<file path="config.mk">
export PLATFORM = asap7
export DESIGN_NAME = parking_session_tracker
export DESIGN_NICKNAME = d
export VERILOG_FILES = /design/src/rtl/parking_pkg.sv /design/src/rtl/parking_session_tracker_table.sv /design/src/rtl/parking_session_tracker.sv
export SDC_FILE = /design/constraint.sdc
export NUM_CORES = 1
export LEC_CHECK = 0
export BUFFER_PORTS_ARGS = -buffer_cell BUFx4_ASAP7_75t_R
export CAP_MARGIN = 25
export CORE_UTILIZATION = 40
export CORNER = WC
export DETAILED_ROUTE_END_ITERATION = 12
export PLACE_DENSITY = 0.67
export REMOVE_ABC_BUFFERS = 1
export SLEW_MARGIN = 10
export SYNTH_ARGS = -nofsm -noshare
export SYNTH_HDL_FRONTEND = slang
export SYNTH_SLANG_ARGS = --single-unit
export TNS_END_PERCENT = 50
</file>
<file path="constraint.sdc">
# times in ps, capacitances in fF
create_clock -name clk -period 1210 [get_ports clk]
set_input_delay 242 -clock clk [delete_from_list [all_inputs] [get_ports clk]]
set_output_delay 242 -clock clk [all_outputs]
set_load 2 [all_outputs]
</file>
<file path="src/rtl/parking_pkg.sv">
// Shared definitions for the parking session tracker and its fee calculator.
// Holds the common data widths, the tracker FSM state type, the session slot
// record and a helper that sizes slot-index fields.
package parking_pkg;

  localparam int TIME_W = 32;
  localparam int ID_W   = 8;
  localparam int FEE_W  = 8;

  typedef enum logic [1:0] {
    ST_IDLE = 2'd0,
    ST_REQ  = 2'd1,
    ST_WAIT = 2'd2,
    ST_DONE = 2'd3
  } state_e;

  typedef struct packed {
    logic              valid;
    logic [ID_W-1:0]   id;
    logic [TIME_W-1:0] t_entry;
  } slot_t;

  // Width of a slot index; a single-slot table still needs one bit.
  function automatic int idx_w(input int n);
    return (n > 1) ? $clog2(n) : 1;
  endfunction

endpackage

</file>
<file path="src/rtl/parking_session_tracker_table.sv">
// Session slot table.
// Stores {valid, id, t_entry} per slot, performs a combinational id lookup
// over the valid slots, writes new sessions into the lowest free slot and
// invalidates a slot by index.
// Ports:
//   clk, reset            clock, synchronous active-high reset
//   lookup_id             id to search for
//   hit, hit_idx, hit_t   lookup result: found, slot index, stored entry time
//   wr_en, wr_id, wr_time store a new session in the lowest free slot
//   inv_en, inv_idx       invalidate the given slot
//   full, occupied_count  table occupancy
module parking_session_tracker_table
  import parking_pkg::*;
#(
  parameter int NUM_SLOTS = 8,
  parameter int IDX_W     = idx_w(NUM_SLOTS)
) (
  input  logic              clk,
  input  logic              reset,
  input  logic [ID_W-1:0]   lookup_id,
  output logic              hit,
  output logic [IDX_W-1:0]  hit_idx,
  output logic [TIME_W-1:0] hit_t,
  input  logic              wr_en,
  input  logic [ID_W-1:0]   wr_id,
  input  logic [TIME_W-1:0] wr_time,
  input  logic              inv_en,
  input  logic [IDX_W-1:0]  inv_idx,
  output logic              full,
  output logic [4:0]        occupied_count
);

  slot_t slots_q [NUM_SLOTS];

  logic [IDX_W-1:0] free_idx;

  // Lookup, lowest-free encoder and population count over all slots.
  // Scanning from the top down lets the lowest matching index win.
  always_comb begin
    hit            = 1'b0;
    hit_idx        = '0;
    hit_t          = '0;
    free_idx       = '0;
    occupied_count = 5'd0;
    for (int i = NUM_SLOTS - 1; i >= 0; i--) begin
      hit      = (slots_q[i].valid && (slots_q[i].id == lookup_id)) ? 1'b1 : hit;
      hit_idx  = (slots_q[i].valid && (slots_q[i].id == lookup_id)) ? IDX_W'(i) : hit_idx;
      hit_t    = (slots_q[i].valid && (slots_q[i].id == lookup_id)) ? slots_q[i].t_entry : hit_t;
      free_idx = (!slots_q[i].valid) ? IDX_W'(i) : free_idx;
      occupied_count = occupied_count + {4'd0, slots_q[i].valid};
    end
  end

  assign full = (occupied_count == 5'(NUM_SLOTS));

  // Slot storage: a write lands only in the lowest free slot and never when full.
  always_ff @(posedge clk) begin
    if (reset) begin
      for (int i = 0; i < NUM_SLOTS; i++) begin
        slots_q[i] <= '0;
      end
    end else begin
      for (int i = 0; i < NUM_SLOTS; i++) begin
        if (wr_en && !full && (free_idx == IDX_W'(i))) begin
          slots_q[i] <= '{valid: 1'b1, id: wr_id, t_entry: wr_time};
        end else if (inv_en && (inv_idx == IDX_W'(i))) begin
          slots_q[i].valid <= 1'b0;
        end else begin
          slots_q[i] <= slots_q[i];
        end
      end
    end
  end

endmodule

</file>
<file path="src/rtl/parking_session_tracker.sv">
// Parking session tracker: initiator side of the fee-calculation interface.
// Timestamps vehicle entries into the slot table; on an exit it looks up the
// entry time, issues a one-cycle calculate_fee request, waits for a rising
// edge of fee_valid (or a timeout) and emits a one-cycle bill record.
// Ports:
//   clk, reset                         clock, synchronous active-high reset
//   vehicle_entry/entry_id             entry event
//   vehicle_exit/exit_id               exit event
//   ready, entry_ack, entry_reject,
//   exit_drop                          status and event responses
//   entry_time, exit_time, vehicle_id,
//   calculate_fee                      request to the fee calculator
//   fee_amount, fee_valid              response from the fee calculator
//   bill_valid, bill_id, bill_amount,
//   bill_error                         bill record
//   occupied_count, full, time_now     table occupancy and timestamp
module parking_session_tracker
  import parking_pkg::*;
#(
  parameter int NUM_SLOTS   = 8,
  parameter int TICK_DIV    = 1,
  parameter int FEE_TIMEOUT = 64
) (
  input  logic              clk,
  input  logic              reset,
  input  logic              vehicle_entry,
  input  logic [ID_W-1:0]   entry_id,
  input  logic              vehicle_exit,
  input  logic [ID_W-1:0]   exit_id,
  output logic              ready,
  output logic              entry_ack,
  output logic              entry_reject,
  output logic              exit_drop,
  output logic [TIME_W-1:0] entry_time,
  output logic [TIME_W-1:0] exit_time,
  output logic [ID_W-1:0]   vehicle_id,
  output logic              calculate_fee,
  input  logic [FEE_W-1:0]  fee_amount,
  input  logic              fee_valid,
  output logic              bill_valid,
  output logic [ID_W-1:0]   bill_id,
  output logic [FEE_W-1:0]  bill_amount,
  output logic              bill_error,
  output logic [4:0]        occupied_count,
  output logic              full,
  output logic [TIME_W-1:0] time_now
);

  localparam int IDX_W = idx_w(NUM_SLOTS);

  state_e            state_q;
  logic [IDX_W-1:0]  idx_q;
  logic [31:0]       cnt_q;
  logic [31:0]       div_q;
  logic [TIME_W-1:0] time_q;
  logic              fee_valid_prev_q;
  logic              ready_q, entry_ack_q, entry_reject_q, exit_drop_q;
  logic              calculate_fee_q, bill_valid_q, bill_error_q;
  logic [TIME_W-1:0] entry_time_q, exit_time_q;
  logic [ID_W-1:0]   vehicle_id_q, bill_id_q;
  logic [FEE_W-1:0]  bill_amount_q;

  logic              tbl_hit, tbl_full;
  logic [IDX_W-1:0]  tbl_idx;
  logic [TIME_W-1:0] tbl_t;
  logic              entry_ok_d, wr_en_d, inv_en_d, fee_rise_d;

  // The exit wins a simultaneous entry, so the single lookup port follows it.
  assign entry_ok_d = !tbl_hit && !tbl_full;
  assign wr_en_d    = (state_q == ST_IDLE) && vehicle_entry && !vehicle_exit && entry_ok_d;
  // A level left high by an earlier transaction must not be accepted again.
  assign fee_rise_d = fee_valid && !fee_valid_prev_q;
  assign inv_en_d   = (state_q == ST_WAIT) && fee_rise_d;

  parking_session_tracker_table #(
    .NUM_SLOTS (NUM_SLOTS),
    .IDX_W     (IDX_W)
  ) u_table (
    .clk            (clk),
    .reset          (reset),
    .lookup_id      (vehicle_exit ? exit_id : entry_id),
    .hit            (tbl_hit),
    .hit_idx        (tbl_idx),
    .hit_t          (tbl_t),
    .wr_en          (wr_en_d),
    .wr_id          (entry_id),
    .wr_time        (time_q),
    .inv_en         (inv_en_d),
    .inv_idx        (idx_q),
    .full           (tbl_full),
    .occupied_count (occupied_count)
  );

  // Free-running timestamp, advanced once every TICK_DIV cycles in every state.
  always_ff @(posedge clk) begin
    if (reset) begin
      div_q  <= 32'd0;
      time_q <= '0;
    end else if (div_q == 32'(TICK_DIV - 1)) begin
      div_q  <= 32'd0;
      time_q <= time_q + 32'd1;
    end else begin
      div_q  <= div_q + 32'd1;
      time_q <= time_q;
    end
  end

  // Transaction FSM with all event and bill outputs registered.
  always_ff @(posedge clk) begin
    if (reset) begin
      state_q          <= ST_IDLE;
      idx_q            <= '0;
      cnt_q            <= 32'd0;
      fee_valid_prev_q <= 1'b0;
      ready_q          <= 1'b1;
      entry_ack_q      <= 1'b0;
      entry_reject_q   <= 1'b0;
      exit_drop_q      <= 1'b0;
      calculate_fee_q  <= 1'b0;
      bill_valid_q     <= 1'b0;
      bill_error_q     <= 1'b0;
      entry_time_q     <= '0;
      exit_time_q      <= '0;
      vehicle_id_q     <= '0;
      bill_id_q        <= '0;
      bill_amount_q    <= '0;
    end else begin
      fee_valid_prev_q <= fee_valid;
      entry_ack_q      <= 1'b0;
      calculate_fee_q  <= 1'b0;
      bill_valid_q     <= 1'b0;
      // Outside IDLE every event is refused; in IDLE the case below refines this.
      entry_reject_q   <= vehicle_entry;
      exit_drop_q      <= vehicle_exit;
      case (state_q)
        ST_IDLE: begin
          exit_drop_q <= 1'b0;
          if (vehicle_exit) begin
            ready_q       <= 1'b0;
            bill_id_q     <= exit_id;
            bill_amount_q <= '0;
            if (tbl_hit) begin
              idx_q        <= tbl_idx;
              entry_time_q <= tbl_t;
              exit_time_q  <= time_q;
              vehicle_id_q <= exit_id;
              bill_error_q <= 1'b0;
              state_q      <= ST_REQ;
            end else begin
              bill_error_q <= 1'b1;
              state_q      <= ST_DONE;
            end
          end else begin
            entry_ack_q    <= vehicle_entry && entry_ok_d;
            entry_reject_q <= vehicle_entry && !entry_ok_d;
          end
        end
        ST_REQ: begin
          calculate_fee_q <= 1'b1;
          cnt_q           <= 32'd0;
          state_q         <= ST_WAIT;
        end
        ST_WAIT: begin
          if (fee_rise_d) begin
            bill_amount_q <= fee_amount;
            bill_error_q  <= 1'b0;
            state_q       <= ST_DONE;
          end else if (cnt_q == 32'(FEE_TIMEOUT - 1)) begin
            bill_amount_q <= '0;
            bill_error_q  <= 1'b1;
            state_q       <= ST_DONE;
          end else begin
            cnt_q <= cnt_q + 32'd1;
          end
        end
        ST_DONE: begin
          bill_valid_q <= 1'b1;
          ready_q      <= 1'b1;
          state_q      <= ST_IDLE;
        end
        default: begin
          ready_q <= 1'b1;
          state_q <= ST_IDLE;
        end
      endcase
    end
  end

  assign ready         = ready_q;
  assign entry_ack     = entry_ack_q;
  assign entry_reject  = entry_reject_q;
  assign exit_drop     = exit_drop_q;
  assign entry_time    = entry_time_q;
  assign exit_time     = exit_time_q;
  assign vehicle_id    = vehicle_id_q;
  assign calculate_fee = calculate_fee_q;
  assign bill_valid    = bill_valid_q;
  assign bill_id       = bill_id_q;
  assign bill_amount   = bill_amount_q;
  assign bill_error    = bill_error_q;
  assign full          = tbl_full;
  assign time_now      = time_q;

endmodule
</file>
==> Word-level counts from Yosys, hierarchy flattened <==
Memory sizes are Yosys's and may differ from the RTL's.
Cells that the tools add are included.
{ "word_totals": {"mem_count": 1, "ramBits": 328, "reg_bits": 197, "input_bits": 29, "output_inout_bits": 133} }
{ "classes": {"mux": 178, "reduce_logical": 54, "add_sub_neg": 10, "n_eq_ne": 31, "n_bitwise": 33} }
{ "memory_table": {"columns": ["name", "words", "width", "rd", "rd_ports_with_merged_regs", "wr", "line_no", "text"], "rows": [
  ["u_table.slots_q", 8, 41, 8, 0, 8, "parking_session_tracker_table.sv:33", "slot_t slots_q [NUM_SLOTS];"]
]} }
{ "op_table": {"columns": ["operator", "n"], "rows": [
  ["41-bit two-way mux", 8],
  ["32-bit two-way mux", 10],
  ["40-bit two-way mux", 8],
  ["1-bit two-way mux", 123],
  ["32-bit by 1-bit adder with 32-bit output, second input constant", 3],
  ["8-bit equality test", 8],
  ["32-bit case mux with 2 select lines", 1],
  ["3-bit two-way mux", 16],
  ["1-bit logical AND", 33],
  ["32-bit by 6-bit equality test with 1-bit output, second input constant", 1],
  ["32-bit logical NOT", 1],
  ["8-bit two-way mux", 4],
  ["1-bit OR", 32],
  ["5-bit by 1-bit adder with 5-bit output", 6],
  ["3-bit equality test, second input constant", 8],
  ["8-bit case mux with 2 select lines", 1],
  ["3-bit by 2-bit equality test with 1-bit output, second input constant", 4],
  ["3-bit AND reduction", 3],
  ["2-bit two-way mux", 4],
  ["2-bit case mux with 4 select lines", 1],
  ["3-bit by 1-bit equality test with 1-bit output, second input constant", 2],
  ["3-bit logical NOT", 2],
  ["2-bit != test, second input constant", 3],
  ["2-bit AND reduction", 3],
  ["12 further kinds", 21]
]} }

==> Longest topological paths before layout <==
{ "logic_depth": {"word_depth": 22, "depth_mapped": 16} }

==> Hierarchy <==
From an unflattened synthesis, not the netlist that was laid out.
{ "unflattened": {"cells_unflattened": 3057, "area_unflattened_um2": 397.320} }
{ "modules_own_cells": {"columns": ["mod", "cells_per_inst", "n_inst", "area_each_um2"], "rows": [
  ["parking_session_tracker_table", 1946, 1, 260.895],
  ["parking_session_tracker", 1111, 1, 136.425]
]} }

==> Least setup slack after synthesis <==
Ideal clock, no wire load.
{ "synth_timing": {"path_kind": "register to register", "from": "memory u_table.slots_q[6][40] (netlist name)", "to": "memory u_table.slots_q[5][38] (netlist name)", "path_stages_with_launch": 17, "required_time_ps": 1182.7, "n_path_buf": 3, "arrival_time_ps": 896.6, "slack_ps": 286.0, "cell_sequence": "DFFHQNx1 INVx1 FAx1 XOR2x2 FAx1 FAx1 INVx1 OR3x1 AND3x1 INVx1 OR5x1 OR4x1 BUFx6f BUFx12f NAND2x1 OA211x2 BUFx3"} }
{ "synth_rtl": {"columns": ["element", "line_no"], "rows": [
  ["from (decl)", "parking_session_tracker_table.sv:33"]
]} }

==> impl_results.md <==
* Clock Sink Count at 525
* Syn Inst Count at 2735
* Worst Skew at 18.7 ps
* Largest net degree at the start of global routing at 88
* DRC violations left at 0
* Fin crit period at 1112 ps
* Nets at 2625
* Synthesis Warnings at 1
* Post-DP HPWL at 5.85 mm
* Port-buffer cells at 160
* Most frequent cell after synthesis: DFFHQNx1
* Top cell type by total area after synthesis: DFFHQNx1
* RSZ-0062 raised after global routing: false
* Hold Path Class: reg -> reg
* Mapped cell area at 377 um^2
* Antenna cells at 0
* Crit. End Element: primary output
* Worst path cell trace: INVx1 -> FAx1 -> XOR2x2 -> FAx1 -> FAx1 -> INVx1 -> FAx1 -> XNOR2x2 -> BUFx4
* RD Place Congestion at 0.583
* Mean number of vias per cell at 8.58
* Most frequent CP cell: FAx1
* Util after Layout at 41.5%
* Post-CTS Setup Bufs at 0
* Flops & latches, synth at 525
* Worst path bufs/invs at 3
* Clk buf depth at 3
* Worst Setup SP: u_table.slots_q[6][40]$_SDFFCE_PP0P_
* I/O pin total at 162
* Rel. slew slack at 20.2%
* Clock tree from TritonCTS: built
* Total power at 0.000799 W
* Critical Path RT at 968 ps
* Prevailing post-synth register cell: DFFHQNx1
* CP Max Fanout at 7
* # rows at 113
* Crit path DAT at 870 ps
* Final Hold Vio Count at 0
* Setup violations, final at 0
* Final Instance Area at 388 um^2
* Die H at 32.7 um
* Worst skew pair latency at 150 ps
* Initial Utilization at 40.3%
* Crit path kind: reg -> out
* Die width at 32.7 um
* Reg2reg start: u_table.slots_q[6][40]$_SDFFCE_PP0P_
* DRT iter0 DRCs at 609
* Fill cell count at 4269
* Post-CTS Hold Fix Bufs at 0
* Synth cell count leaders: DFFHQNx1 (525), INVx1 (248), NAND2x1 (246)
* CTS root buffer: BUFx8
* Syn Area/Cell at 0.138 um^2
* DR pass1 iterations at 7
* Top delay family on crit path: adder cells
* Post-synth cell types at 47
* Vias in the first global route at 22400
* Worst path max stage delay at 139 ps
* Worst Setup Start Kind: flop
* Area of placed instances at 373 um^2
* ANT nets after route at 0
* Via count at 24900
* Max rail drop VDD at 1790 uV
* Tightest Pin Transition at 255 ps
* Total gr overflow at 0
* Fmax at 899 MHz
* Core area at 936 um^2
* DIE AREA at 1070 um^2
* Worst hold slack at 76.3 ps
* Wire per inst at 3.00 um
* Post-synth ARST share at 0%
* Main area contributors after synthesis: DFFHQNx1 (41%), OAI22x1 (7.8%), OA211x2 (6.4%)
* Post-synthesis sequential area ratio at 40.6%
* Tcrit/Tclk final at 91.9%
* Top cell type's share of synthesized area at 40.6%
* Share of post-route cells with drive strength above 1 at 33.8%
* Global-route usage over all layers at 9.39%
* Total CTS buffers at 30
* Leakage at 5410 nW
* Layout area overhead at 2.92%
* Status: complete, no violations
* TNS Setup at 0 ps
* Final WL at 8.69 mm
* First-pass GRT wire length at 12.9 mm
* CTS clock-pin slew for the worst setup and hold paths at 25 ps
* Max-cap violation count at 0
* Max Transition Viols Final at 0
* CTS resizes at 0
* Hold_sp: u_table.slots_q[1][29]$_SDFFCE_PN0P_
* Pwr dens at 2060 nW/um^2
* Slowest CP cell: FAx1
* Htree depth at 1
==> final cells by class <==
class | count | area [um^2] | area share [%]
tie cells | 1 | 0.0437 | 0.0113
repair buffers | 231 | 22.8 | 5.88
multi-input cells | 1554 | 178 | 45.9
clock inverters | 10 | 1.98 | 0.511
inverters | 249 | 10.9 | 2.82
clock buffers | 46 | 12.9 | 3.32
well taps | 283 | 8.25 | 2.13
flip-flops and latches | 525 | 153 | 39.4
==> cells by family (layout without fill, tap and decap cells) <==
| family | count (synthesis) | after routing | synth area share (%) |
|---|---|---|---|
| AND/OR/NAND/NOR | 734 | 734 | 17.8 |
| AO/OA/AOI/OAI | 724 | 724 | 25.3 |
| buffers and inverters | 655 | 536 | 12.2 |
| flip-flops | 525 | 525 | 40.6 |
| XOR/XNOR | 92 | 92 | 3.93 |
| adder cells (fa/ha/maj) | 4 | 4 | 0.216 |
| other | 1 | 1 | 0.0116 |
==> path summary, 6_finish.rpt <==
path	end	slack, ps	cells after the start
worst max-delay path	occupied_count[2]	98	9
worst min-delay path	u_table.slots_q[1][29]$_SDFFCE_PN0P_	76	1
worst max register to register	u_table.slots_q[0][10]$_SDFFCE_PN0P_	124	14
worst min register to register	u_table.slots_q[1][29]$_SDFFCE_PN0P_	76	1
==> cell usage in the layout, fill, tap and decap left out, types with 5 or more instances in the layout <==
master / count
AND2x2: 81
AND3x1: 97
AND4x1: 43
AND5x1: 5
AO21x1: 49
AO221x1: 21
AO33x2: 8
AOI211x1: 9
AOI21x1: 17
AOI221x1: 12
BUFx10: 7
BUFx16f: 27
BUFx2: 39
BUFx3: 14
BUFx4: 160
BUFx5: 9
BUFx6f: 10
DFFHQNx1: 525
INVx1: 247
NAND2x1: 246
NAND3x1: 10
NOR2x1: 47
OA211x2: 206
OA21x2: 59
OA221x2: 10
OA22x2: 29
OA31x2: 20
OA33x2: 20
OAI21x1: 53
OAI22x1: 202
OR2x2: 66
OR3x1: 73
OR4x1: 45
OR5x1: 14
XNOR2x2: 42
XOR2x2: 46
==> metrics by stage <==
step | cells | setup WS [ps]
after floorplan | 2329 | -325
after global placement | 2843 | 126
after detailed placement | 2843 | 126
after CTS | 2899 | 88.4
after global routing | 2899 | 56.3
final | 2899 | 97.5
==> routing by layer <==
metal / vias to the layer above / GRT usage [%] / routed length, um / share of wire, %
M7: - / 0 / 0 / 0
M6: 0 / 0 / 0 / 0
M5: 0 / 1.47 / 203 / 2.3
M4: 155 / 2.10 / 916 / 11
M3: 1643 / 18.6 / 4090 / 47
M2: 14000 / 23.5 / 3480 / 40
M1: 9060 / - / - / -
==> registers in the layout, indices dropped and copies added, names as in the netlist, 2 cells and up <==
name	cells
time_now	32
bill_amount	8
state_q	2
vehicle_id	8
u_table.slots_q	328
idx_q	3
cnt_q	32
bill_id	8
div_q	32
exit_time	32
entry_time	32
==> report_power, final <==
part | internal [W] | switching [W]
registers | 0.000409 | 0.00000280
logic | 0.0000203 | 0.0000291
clock network | 0.000183 | 0.000149
total | 0.000612 | 0.000181
(Power assumes the default switching activity.)
